==> src/rtl/ir_queue.sv <==
// ir_queue: a FIFO of up to DEPTH fetched LC-3b instruction words with
// valid/ready handshakes on both sides. The head entry is decoded into the
// standard instruction fields. This lets fetch run ahead of execute.
//
// Ports:
//   clk, reset_n         rising-edge clock, synchronous active-low reset
//   flush                discard every entry (taken branch, JSR/JSRR, TRAP, RET)
//   in_valid, in         fetch side: word offered this cycle
//   in_ready             queue can accept a word (depends on held state only)
//   out_valid, out_ready decode side: head entry present / consumed
//   count                current occupancy
//   opcode .. trapvect8  fields sliced from the head word; all zero when
//                        out_valid=0
//
// Optional feature, controlled by the macro IR_QUEUE_BYPASS_EN:
//   When the macro is defined and the queue is empty, an incoming word (with
//   no flush) is shown on the outputs in the same cycle. If decode takes it
//   in that cycle, it is never written to storage.
module ir_queue #(
    parameter int DEPTH = 4,
    parameter int CNT_W = $clog2(DEPTH + 1)
) (
    input  logic             clk,
    input  logic             reset_n,
    input  logic             flush,
    input  logic             in_valid,
    input  logic [15:0]      in,
    output logic             in_ready,
    input  logic             out_ready,
    output logic             out_valid,
    output logic [CNT_W-1:0] count,
    output logic [3:0]       opcode,
    output logic [2:0]       dest,
    output logic [2:0]       src1,
    output logic [2:0]       src2,
    output logic [5:0]       offset6,
    output logic [8:0]       offset9,
    output logic [10:0]      offset11,
    output logic             bit4,
    output logic             bit5,
    output logic             bit11,
    output logic [3:0]       imm4,
    output logic [4:0]       imm5,
    output logic [7:0]       trapvect8
);

    localparam int PTR_W = $clog2(DEPTH);
    localparam logic [PTR_W-1:0] LAST_PTR = PTR_W'(DEPTH - 1);
    localparam logic [CNT_W-1:0] FULL_CNT = CNT_W'(DEPTH);

    logic [15:0]      mem_q [DEPTH];
    logic [15:0]      mem_d [DEPTH];
    logic [PTR_W-1:0] rd_ptr_q, rd_ptr_d;
    logic [PTR_W-1:0] wr_ptr_q, wr_ptr_d;
    logic [CNT_W-1:0] count_q, count_d;

    logic        bypass;
    logic        push;
    logic        write_en;
    logic        pop_mem;
    logic [15:0] head_word;

    always_comb begin
        bypass = 1'b0;
`ifdef IR_QUEUE_BYPASS_EN
        bypass = (count_q == '0) && in_valid && !flush;
`endif
    end

    assign in_ready  = (count_q != FULL_CNT);
    assign out_valid = (count_q != '0) || bypass;
    assign count     = count_q;

    // A bypassed word that decode accepts at once is never stored.
    // pop_mem only fires when a stored entry is actually present.
    assign push     = in_valid && in_ready;
    assign write_en = push && !(bypass && out_ready);
    assign pop_mem  = out_ready && (count_q != '0);

    // Next-state logic. Pointers wrap explicitly so that a DEPTH that is not
    // a power of two still works. A flush drops any push or pop in the same
    // cycle. Stored words are left in place because they become unreachable.
    always_comb begin
        mem_d    = mem_q;
        rd_ptr_d = rd_ptr_q;
        wr_ptr_d = wr_ptr_q;
        count_d  = count_q;
        if (flush) begin
            rd_ptr_d = '0;
            wr_ptr_d = '0;
            count_d  = '0;
        end else begin
            if (write_en) begin
                mem_d[wr_ptr_q] = in;
                wr_ptr_d = (wr_ptr_q == LAST_PTR) ? '0 : wr_ptr_q + 1'b1;
            end
            if (pop_mem) begin
                rd_ptr_d = (rd_ptr_q == LAST_PTR) ? '0 : rd_ptr_q + 1'b1;
            end
            case ({write_en, pop_mem})
                2'b10:   count_d = count_q + 1'b1;
                2'b01:   count_d = count_q - 1'b1;
                default: count_d = count_q;
            endcase
        end
    end

    always_ff @(posedge clk) begin
        if (!reset_n) begin
            for (int i = 0; i < DEPTH; i++) begin
                mem_q[i] <= 16'h0000;
            end
            rd_ptr_q <= '0;
            wr_ptr_q <= '0;
            count_q  <= '0;
        end else begin
            mem_q    <= mem_d;
            rd_ptr_q <= rd_ptr_d;
            wr_ptr_q <= wr_ptr_d;
            count_q  <= count_d;
        end
    end

    // The head is forced to zero when nothing is valid, so stale storage
    // never reaches decode.
    always_comb begin
        head_word = 16'h0000;
        if (bypass) begin
            head_word = in;
        end else if (count_q != '0) begin
            head_word = mem_q[rd_ptr_q];
        end
    end

    assign opcode    = head_word[15:12];
    assign dest      = head_word[11:9];
    assign src1      = head_word[8:6];
    assign src2      = head_word[2:0];
    assign offset6   = head_word[5:0];
    assign offset9   = head_word[8:0];
    assign offset11  = head_word[10:0];
    assign bit4      = head_word[4];
    assign bit5      = head_word[5];
    assign bit11     = head_word[11];
    assign imm4      = head_word[3:0];
    assign imm5      = head_word[4:0];
    assign trapvect8 = head_word[7:0];

endmodule

==> config.mk <==
export PLATFORM = asap7
export DESIGN_NAME = ir_queue
export DESIGN_NICKNAME = d
export VERILOG_FILES = /design/src/rtl/ir_queue.sv
export SDC_FILE = /design/constraint.sdc
export NUM_CORES = 1
export LEC_CHECK = 0
export ABC_AREA = 0
export BUFFER_PORTS_ARGS = -buffer_cell BUFx2_ASAP7_75t_R
export CAP_MARGIN = 20
export CORE_MARGIN = 1
export CORE_UTILIZATION = 40
export CORNER = TC
export DETAILED_ROUTE_END_ITERATION = 10
export HOLD_SLACK_MARGIN = 6.0
export MAX_ROUTING_LAYER = M5
export PLACE_DENSITY = 0.61
export SLEW_MARGIN = 20
export SYNTH_ARGS = -nofsm -noshare
export SYNTH_HDL_FRONTEND = slang
export SYNTH_SLANG_ARGS = --single-unit
export TNS_END_PERCENT = 10
==> constraint.sdc <==
# times in ps, capacitances in fF
create_clock -name clk -period 700 [get_ports clk]
set_input_delay 140 -clock clk [delete_from_list [all_inputs] [get_ports clk]]
set_output_delay 140 -clock clk [all_outputs]
set_load 3 [all_outputs]
==> results of run 1 <==
routing by layer:
metal / share of wire, % / routed length (um)
M2: 40 / 497
M7: 0 / 0
M4: 9.7 / 120
M3: 47 / 578
M5: 3.2 / 40
M6: 0 / 0
where the power goes:
group / switching (mW) / internal [mW] / total (mW)
clock: 0.0407 / 0.0351 / 0.0757
sequential: 0.00260 / 0.124 / 0.126
combinational: 0.0140 / 0.0138 / 0.0279
critical path: stages, from the launching register on:
cell and delay [ps]:
DFFHQNx2_ASAP7_75t_R 139, BUFx3_ASAP7_75t_R 68, NAND2x1_ASAP7_75t_R 13, OA211x2_ASAP7_75t_R 37, OA21x2_ASAP7_75t_R 31, BUFx2_ASAP7_75t_R 28
cells in the final DEF (no fill, tap or decap), types with 3 or more instances in the layout:
| master | netlist | layout |
|---|---|---|
| BUFx4_ASAP7_75t_R | 0 | 9 |
| BUFx4f_ASAP7_75t_R | 0 | 3 |
| AO21x1_ASAP7_75t_R | 18 | 18 |
| DFFHQNx1_ASAP7_75t_R | 71 | 70 |
| OR3x1_ASAP7_75t_R | 50 | 50 |
| NAND2x1_ASAP7_75t_R | 33 | 33 |
| BUFx2_ASAP7_75t_R | 66 | 87 |
| NOR2x2_ASAP7_75t_R | 3 | 3 |
| OR4x2_ASAP7_75t_R | 3 | 3 |
| XNOR2x2_ASAP7_75t_R | 4 | 4 |
| OA211x2_ASAP7_75t_R | 96 | 96 |
| OA21x2_ASAP7_75t_R | 19 | 19 |
| INVx1_ASAP7_75t_R | 72 | 72 |
| AND3x1_ASAP7_75t_R | 7 | 7 |
| AND2x2_ASAP7_75t_R | 4 | 4 |
kinds of logic after synthesis:
kind of cell,synth area share (%)
buffers and inverters,18.28
AOI/OAI and AO/OA,26.75
and+or+nand+nor,17.40
DFF,36.45
xor gates and xnor gates,1.129
final cells by class:
type / instances / area [sq um] / share of cell area [%]
Clock buffer: 15 / 1.487 / 2.475
Inverter: 75 / 3.441 / 5.727
Multi-Input combinational cell: 246 / 25.72 / 42.81
Sequential cell: 71 / 20.72 / 34.48
Tap cell: 86 / 2.508 / 4.174
Timing Repair Buffer: 85 / 6.211 / 10.34
sequential cells by signal, indices dropped and copies added, names as in the netlist:
register	count
wr_ptr_q	2
rd_ptr_q	2
count	3
mem_q	64
worst max path at each step:
stage                      from  slack [ps]  cells past startpoint      end
finish              rd_ptr_q[0]         176                      5     bit5
global route        rd_ptr_q[0]         159                      5     bit5
CTS                 rd_ptr_q[0]         171                      5     bit5
detailed placement  rd_ptr_q[0]         241                      5     bit5
global placement    rd_ptr_q[0]         244                      5     bit5
floorplan              count[1]         323                      6  imm5[3]
per-stage QoR:
step / utilization [%] / worst slack, ps / hold WS [ps] / power, mW
after floorplan: - / 323.0 / 73.93 / 0.1539
after global placement: 42.48 / 244.1 / 74.99 / 0.1590
after global routing: 43.56 / 159.0 / 76.91 / 0.2352
after CTS: 43.56 / 171.3 / 75.53 / 0.2300
final: 43.56 / 175.8 / 75.39 / 0.2298
after detailed placement: 42.48 / 241.3 / 75.30 / 0.1593
==> results.py, run 1 <==
metrics = {
    "route": {
        "wl_um": 1236,
        "detailroute.via_count": 3987,
        "first_iter_violations": 116,
        "dr.pass1.iters": 4,
        "route.detailed.drc": 0,
        "detail_route.wl_per_cell_um": 2.138,
        "residual_antenna_violating_net_count_after_detailed_routing": 0,
        "avgViaCountPerCell": 6.898,
    },
    "flow_run": {
        "timing.max_cap.violations": 0,
    },
    "floorplan": {
        "floorplan.die.width_um": 13.92,
        "fp.dieH_um": 13.92,
        "die-area_sq_um": 193.7,
        "initial_core_util_pct": 41.18,
        "core.rowCount": 43,
        "core_region_area_sq_um": 137.9,
        "num_io_pins": 85,
    },
    "global_route": {
        "globalRoutem4Util_pct": 2.647,
        "busiest_layer": "M2",
        "grt_use_m2_pct": 17.65,
        "groute.layer.m3.usage_pct": 15.29,
        "gr-total-overflow": 0,
        "first_global_vias": 3717,
        "maximum_number_of_pins_on_one_net_before_global_route_repair": 66,
        "grt_first_pass_wirelength_um": 1908,
        "grtUsageTotal_pct": 10.17,
    },
    "pwr": {
        "total_leakage_power_nw": 60.38,
        "max-vdd-ir-drop_v": 0.001174,
        "power_per_cell_area_nw_per_um2": 3825,
    },
    "synthesis": {
        "yosys_register_bits": 71,
        "netlist_area_sq_um": 56.80,
        "synthCells": 473,
        "ys.flop_type": "DFFHQNx1_ASAP7_75t_R",
        "synthesized_area_divided_by_synthesized_cell_count_sq_um": 0.1201,
        "synth.yosys.seq_area_share_pct": 36.45,
        "synth_async_sr_flop_share_pct": 0,
        "synthDominantCellAreaShare_pct": 36.45,
        "synth_area_leader_cell": "DFFHQNx1_ASAP7_75t_R",
        "synthDistinctLibCells": 28,
        "yosys_warnings": 1,
        "post_synthesis_net_count": 494,
        "synth_top_cells_by_area": "DFFHQNx1_ASAP7_75t_R (36%), OA211x2_ASAP7_75t_R (20%), BUFx2_ASAP7_75t_R (8.5%)",
        "synth.top_cells.by_count": "OA211x2_ASAP7_75t_R (96), INVx1_ASAP7_75t_R (72), DFFHQNx1_ASAP7_75t_R (71)",
        "synth.most_common_cell": "OA211x2_ASAP7_75t_R",
    },
    "worst_setup_path": {
        "reg2reg_depth": 5,
        "r2r-end": "mem_q[61]",
        "crit_arrival_ps": 384,
        "timing.critical_path.required_ps": 560,
        "path_class": "reg -> out",
        "crit_fanout": 44,
        "worst_setup_path_start_kind": "flip-flop",
        "ff2ff_setup_slack_ps": 375,
        "timing.rr.start": "count[2]",
        "crit_path_end_kind": "primary output",
    },
    "cts": {
        "cts.reportedPaths.clkPinSlew_ps": 22,
        "cts-root-buf": "BUFx4_ASAP7_75t_R",
        "numCtsBuffers": 9,
        "cts_tree": "done",
        "post_cts_hold_fix_bufs": 0,
        "numClockSinks": 71,
        "cts_setup_buffers": 0,
        "htreeDepth": 3,
        "post_cts.resized_instances": 0,
        "max-clock-path-buffers": 2,
        "clock_latency_ps": 62,
    },
    "worst_hold_path": {
        "worst_hold_path.endpoint": "mem_q[0]",
        "hp-start": "mem_q[0]",
        "hold_class": "reg -> reg",
        "hold-path-cell-count": 2,
    },
    "timing": {
        "grt_setup_unrepaired": "no",
        "totalNegativeSetupSlack_ps": 0,
        "fin_crit_ps": 524.2,
        "slew_headroom_pct": 40.10,
        "hold_viol": 0,
        "timing.final.crit_share_pct": 74.88,
        "clock_skew_ps": 3.484,
        "peak_freq_ghz": 1.908,
        "worst_pin_slew_ps": 191.7,
        "maxSlewViolCount": 0,
        "report.final.setup_viol": 0,
    },
    "cells_and_area": {
        "final_layout_size_suffix_gt1_share_pct": 47.97,
        "finish.net_count": 509,
        "final_cell_area_sq_um": 60.08,
        "antenna_diodes": 0,
        "fill_cells": 724,
        "non_filler_instances": 578,
        "area.growth.synth_to_final_pct": 5.775,
    },
    "placed_design": {
        "io_buffer_count": 84,
        "placed_area_sq_um": 58.60,
        "placed_cells": 563,
        "place.gp.congestion": 0.5340,
        "hpwl_um": 781.1,
    },
    "run_status": {
        "outcome": "completed",
    },
}
Note: power is estimated with default switching activity, not from simulation.
==> run 2: changes to the inputs <==
--- a/config.mk
+++ b/config.mk
@@ -14,7 +14,7 @@
 export DETAILED_ROUTE_END_ITERATION = 10
 export HOLD_SLACK_MARGIN = 6.0
 export MAX_ROUTING_LAYER = M5
-export PLACE_DENSITY = 0.61
+export PLACE_DENSITY = 0.63
 export SLEW_MARGIN = 20
 export SYNTH_ARGS = -nofsm -noshare
 export SYNTH_HDL_FRONTEND = slang
==> constraint.sdc (replaced) <==
# times in ps, capacitances in fF
create_clock -name clk -period 440 [get_ports clk]
set_input_delay 88 -clock clk [delete_from_list [all_inputs] [get_ports clk]]
set_output_delay 88 -clock clk [all_outputs]
set_load 3 [all_outputs]
==> run 2 against run 1 <==
Against the previous run:
- wire length is 2.8% lower
- via count rose by 2.4%
- total power up 60%
- final cell count up 0.69%
- clock-buffer cell count decreased by 2
- highest routed layer unchanged
- clock skew fell by 0.23 ps
- sequential power grew 59%
- sequential cell count is the same
==> results.py, run 2 (synthesis results as in run 1) <==
metrics = {
    "cells_and_area": {
        "largest_reg_flops": 64,
        "antenna_diodes": 0,
        "layout.cells.most_common": "OA211x2_ASAP7_75t_R",
        "final_cell_mix": "OA211x2_ASAP7_75t_R (96), BUFx2_ASAP7_75t_R (84), INVx1_ASAP7_75t_R (72), DFFHQNx1_ASAP7_75t_R (70), OR3x1_ASAP7_75t_R (50)",
        "fill_cells": 728,
        "area.growth.synth_to_final_pct": 6.673,
        "final_layout_size_suffix_gt1_share_pct": 48.39,
        "finish.net_count": 515,
        "largest-register": "mem_q",
    },
    "global_route": {
        "gr-total-overflow": 0,
        "grtUsageTotal_pct": 9.939,
        "first_global_vias": 3695,
        "maximum_number_of_pins_on_one_net_before_global_route_repair": 66,
        "grt_first_pass_wirelength_um": 1859,
    },
    "pwr": {
        "max-vdd-ir-drop_v": 0.001712,
        "power_per_cell_area_nw_per_um2": 6057,
        "total_leakage_power_nw": 61.53,
    },
    "cts": {
        "cts.reportedPaths.clkPinSlew_ps": 22,
        "numCtsBuffers": 9,
        "cts-root-buf": "BUFx4_ASAP7_75t_R",
        "post_cts.resized_instances": 0,
        "cts_tree": "done",
        "cts_setup_buffers": 0,
        "clock_latency_ps": 61,
        "max-clock-path-buffers": 2,
        "htreeDepth": 3,
        "post_cts_hold_fix_bufs": 0,
        "numClockSinks": 71,
    },
    "placed_design": {
        "io_buffer_count": 84,
        "place.gp.congestion": 0.5388,
        "hpwl_um": 755.6,
        "detailedPlace.worstSlack_ps": 109.8,
    },
    "route": {
        "residual_antenna_violating_net_count_after_detailed_routing": 0,
        "wl_m3_um": 565,
        "route.detailed.drc": 0,
        "wl_um": 1202,
        "detail_route.wl_per_cell_um": 2.065,
        "routed-wl-m4_um": 119,
        "dr.pass1.iters": 6,
        "wire_length_on_m2_um": 464,
        "avgViaCountPerCell": 7.012,
        "detailroute.via_count": 4081,
        "route.top_layer_used": "M5",
        "first_iter_violations": 103,
    },
    "worst_setup_path": {
        "crit_arrival_ps": 314,
        "path_class": "reg -> out",
        "crit_fanout": 46,
        "worst_setup_path_start_kind": "flip-flop",
        "critical_path_buf_inv_count": 2,
        "crit_path_top_delay_cell": "BUFx3_ASAP7_75t_R",
        "cp_slowest_stage_delay_ps": 63,
        "timing.critical_path.required_ps": 352,
        "r2r-end": "mem_q[17]",
        "crit_path_end_kind": "primary output",
        "ff2ff_setup_slack_ps": 120,
        "timing.critical_path.max_delay_family": "buffers and inverters",
        "timing.rr.start": "count[2]",
        "reg2reg_depth": 5,
        "path_cells": "BUFx3 -> NAND2x1 -> OA211x2 -> OA21x2 -> BUFx2",
    },
    "timing": {
        "totalNegativeSetupSlack_ps": 0,
        "report.final.setup_viol": 0,
        "hold_viol": 0,
        "maxSlewViolCount": 0,
        "clock_skew_ps": 3.254,
        "fin_crit_ps": 402.4,
        "worst_pin_slew_ps": 187.4,
        "grt_setup_unrepaired": "no",
        "peak_freq_ghz": 2.485,
        "timing.final.crit_share_pct": 91.45,
        "slew_headroom_pct": 41.45,
        "worst_slack_ps": 37.63,
    },
    "floorplan": {
        "num_io_pins": 85,
        "initial_core_util_pct": 41.18,
        "die-area_sq_um": 193.7,
        "core.rowCount": 43,
        "floorplan.die.width_um": 13.92,
        "core_region_area_sq_um": 137.9,
        "fp.dieH_um": 13.92,
    },
    "flow_run": {
        "timing.max_cap.violations": 0,
    },
    "worst_hold_path": {
        "worst_hold_path.endpoint": "mem_q[53]",
        "hold_class": "in -> reg",
        "hp-start": "in[5]",
        "hold-path-cell-count": 2,
    },
    "run_status": {
        "outcome": "completed",
    },
}
==> run 2: changes by cell type in the layout (fill, tap and decap cells not counted) <==
cell / previous run / this run
BUFx10_ASAP7_75t_R: 0 / 1
BUFx2_ASAP7_75t_R: 87 / 84
BUFx3_ASAP7_75t_R: 1 / 7
==> run 2: through the flow <==
step / total power, mW / instances / hold slack [ps] / utilization, % / instance area [sq um]
after global placement: 0.2533 / 569 / 75.15 / 42.86 / 59.12
final: 0.3670 / 582 / 60.26 / 43.93 / 60.59
after CTS: 0.3685 / 582 / 58.85 / 43.93 / 60.59
after floorplan: 0.2447 / 473 / 73.93 / - / 56.80
after detailed placement: 0.2536 / 569 / 74.98 / 42.86 / 59.12
after global routing: 0.3771 / 582 / 56.51 / 43.93 / 60.59
==> run 2: worst max path at each step <==
stage / end / startpoint / cells after the start
after floorplan: imm5[3] / count[1] / 6
final: offset11[0] / rd_ptr_q[0] / 5
after CTS: offset11[0] / rd_ptr_q[0] / 5
after detailed placement: offset11[0] / rd_ptr_q[0] / 5
after global placement: offset9[4] / rd_ptr_q[0] / 5
after global routing: offset6[0] / rd_ptr_q[0] / 5
==> run 2: area by class of cell <==
type | instances | area (sq um) | area share, %
well taps | 86 | 2.508 | 4.139
clock buffers | 13 | 1.473 | 2.430
inverters | 75 | 3.441 | 5.679
repair buffers | 91 | 6.736 | 11.12
multi-input cells | 246 | 25.72 | 42.44
flip-flops and latches | 71 | 20.72 | 34.19
==> run 2: worst reg2reg max path, stage by stage, from the launching register on <==
cell	delay (ps)
DFFHQNx1_ASAP7_75t_R	87
INVx6_ASAP7_75t_R	19
AND3x4_ASAP7_75t_R	61
BUFx3_ASAP7_75t_R	56
NOR2x2_ASAP7_75t_R	42
OA211x2_ASAP7_75t_R	50
==> run 2: layer usage <==
layer,GRT usage [%],vias up
M7,-,-
M6,-,0
M2,16.71,2142
M5,3.082,0
M4,2.216,62
M1,-,1609
M3,15.21,268
==> run 2: where the power goes <==
part	leakage, nW	internal, mW	switching (mW)
logic	44.0	0.0225	0.0230
clock network	1.79	0.0587	0.0627
registers	15.7	0.197	0.00334
==> run 3: changes to the inputs <==
--- a/config.mk
+++ b/config.mk
@@ -9,12 +9,12 @@
 export BUFFER_PORTS_ARGS = -buffer_cell BUFx2_ASAP7_75t_R
 export CAP_MARGIN = 20
 export CORE_MARGIN = 1
-export CORE_UTILIZATION = 40
+export CORE_UTILIZATION = 48
 export CORNER = TC
 export DETAILED_ROUTE_END_ITERATION = 10
 export HOLD_SLACK_MARGIN = 6.0
 export MAX_ROUTING_LAYER = M5
-export PLACE_DENSITY = 0.63
+export PLACE_DENSITY = 0.74
 export SLEW_MARGIN = 20
 export SYNTH_ARGS = -nofsm -noshare
 export SYNTH_HDL_FRONTEND = slang
==> run 3 against run 2 <==
Against the previous run:
- sequential power hardly changed
- cell area is 0.43% lower
- global-route usage is 1.2 points higher
- critical path depth stayed put
- die area is 14% lower
- final cell count is 1.2% lower
- sequential share of layout area is 0.15 points higher
- core utilization is 9.1 points higher
- largest power group unchanged
==> results.py, run 3 (synthesis results as in run 1) <==
metrics = {
    "run_status": {
        "outcome": "completed",
    },
    "floorplan": {
        "floorplan.die.width_um": 12.88,
        "core_region_area_sq_um": 113.7,
        "num_io_pins": 85,
        "die-area_sq_um": 165.8,
        "fp.dieH_um": 12.88,
        "initial_core_util_pct": 49.95,
        "core.rowCount": 39,
    },
    "cts": {
        "post_cts.resized_instances": 0,
        "htreeDepth": 3,
        "clock_latency_ps": 62,
        "cts.reportedPaths.clkPinSlew_ps": 22,
        "max-clock-path-buffers": 2,
        "post_cts_hold_fix_bufs": 0,
        "numClockSinks": 71,
        "cts_setup_buffers": 0,
        "cts-root-buf": "BUFx4_ASAP7_75t_R",
        "numCtsBuffers": 9,
        "cts_tree": "done",
    },
    "route": {
        "dr.pass1.iters": 4,
        "avgViaCountPerCell": 7.137,
        "route.detailed.drc": 0,
        "detail_route.wl_per_cell_um": 2.012,
        "first_iter_violations": 172,
        "wl_um": 1157,
        "detailroute.via_count": 4104,
        "residual_antenna_violating_net_count_after_detailed_routing": 0,
    },
    "timing": {
        "slew_headroom_pct": 39.11,
        "worst_pin_slew_ps": 194.9,
        "report.final.setup_viol": 0,
        "fin_crit_ps": 394.4,
        "grt_setup_unrepaired": "no",
        "peak_freq_ghz": 2.536,
        "hold_viol": 0,
        "timing.final.crit_share_pct": 89.64,
        "totalNegativeSetupSlack_ps": 0,
        "clock_skew_ps": 2.931,
        "worst_slack_ps": 45.60,
        "maxSlewViolCount": 0,
    },
    "cells_and_area": {
        "antenna_diodes": 0,
        "final_cell_mix": "OA211x2_ASAP7_75t_R (96), BUFx2_ASAP7_75t_R (88), INVx1_ASAP7_75t_R (72), DFFHQNx1_ASAP7_75t_R (70), OR3x1_ASAP7_75t_R (50)",
        "largest-register": "mem_q",
        "area.growth.synth_to_final_pct": 6.211,
        "seqCellArea_sq_um": 20.72,
        "final_layout_size_suffix_gt1_share_pct": 48.49,
        "layout.cells.most_common": "OA211x2_ASAP7_75t_R",
        "finish.net_count": 514,
        "largest_reg_flops": 64,
        "multi_input_comb_area_sq_um": 25.72,
        "fill_cells": 587,
    },
    "global_route": {
        "gr-total-overflow": 0,
        "groute.layer.m3.usage_pct": 16.33,
        "grtUsageTotal_pct": 11.17,
        "grt_use_m2_pct": 19.36,
        "grt_first_pass_wirelength_um": 1825,
        "busiest_layer": "M2",
        "maximum_number_of_pins_on_one_net_before_global_route_repair": 66,
        "globalRoutem4Util_pct": 3.311,
        "first_global_vias": 3729,
    },
    "worst_setup_path": {
        "crit_path_end_kind": "primary output",
        "crit_path_top_delay_cell": "DFFHQNx2_ASAP7_75t_R",
        "crit_fanout": 39,
        "cp_slowest_stage_delay_ps": 59,
        "path_class": "reg -> out",
        "worst_setup_path_start_kind": "flip-flop",
        "timing.critical_path.required_ps": 352,
        "crit_arrival_ps": 306,
        "path_cells": "BUFx3 -> NAND2x1 -> OA211x2 -> OA21x2 -> BUFx2",
    },
    "placed_design": {
        "io_buffer_count": 84,
        "place.gp.congestion": 0.5527,
        "hpwl_um": 756.9,
        "detailedPlace.worstSlack_ps": 117.2,
    },
    "flow_run": {
        "timing.max_cap.violations": 0,
    },
    "worst_hold_path": {
        "hold_class": "in -> reg",
    },
    "pwr": {
        "max-vdd-ir-drop_v": 0.002390,
        "total_leakage_power_nw": 61.38,
        "power_per_cell_area_nw_per_um2": 6094,
    },
}
-- run 3: changes by cell type in the layout (fill, tap and decap cells not counted), sizes merged --
cell,before,now
BUF,104,105
-- run 3: layer usage --
| metal | routed length [um] | up-vias |
|---|---|---|
| M1 | - | 1609 |
| M5 | 41 | 0 |
| M6 | 0 | 0 |
| M3 | 530 | 246 |
| M4 | 140 | 47 |
| M2 | 444 | 2202 |
| M7 | 0 | - |
-- run 3: final timing paths --
check                           slack [ps]        start          to  depth (start not counted)
worst max register to register         106     count[2]    mem_q[2]                          5
worst max-delay path                    46  rd_ptr_q[0]  offset6[4]                          5
worst min-delay path                    59       in[14]   mem_q[62]                          2
worst min register to register          76    mem_q[36]   mem_q[36]                          2
-- run 3: final cells by class --
type	count	area share [%]
Sequential cell	71	34.34
Timing Repair Buffer	90	11.02
Multi-Input combinational cell	246	42.63
Clock buffer	15	2.537
Inverter	75	5.703
Tap cell	78	3.770
-- run 3: where the power goes --
part	switching [mW]	leakage, nW	internal, mW
Clock	0.0630	1.79	0.0592
Sequential	0.00344	15.7	0.197
Combinational	0.0230	43.9	0.0223
-- run 3: metrics by stage --
step / utilization (%) / cell area [sq um] / hold WS, ps / instances / total power [mW]
global route: 53.05 / 60.33 / 56.50 / 575 / 0.3763
detailed placement: 51.71 / 58.80 / 75.39 / 560 / 0.2534
global placement: 51.71 / 58.80 / 75.09 / 560 / 0.2527
CTS: 53.05 / 60.33 / 57.97 / 575 / 0.3680
finish: 53.05 / 60.33 / 59.39 / 575 / 0.3676
floorplan: - / 56.80 / 73.93 / 473 / 0.2447
-- run 3: worst max-delay path: cells and delay by family, from the launching register on --
family / cells / cell delay, ps
AOI/OAI and AO/OA: 2 / 70
buffers and inverters: 2 / 80
DFF: 1 / 59
and+or+nand+nor: 1 / 16
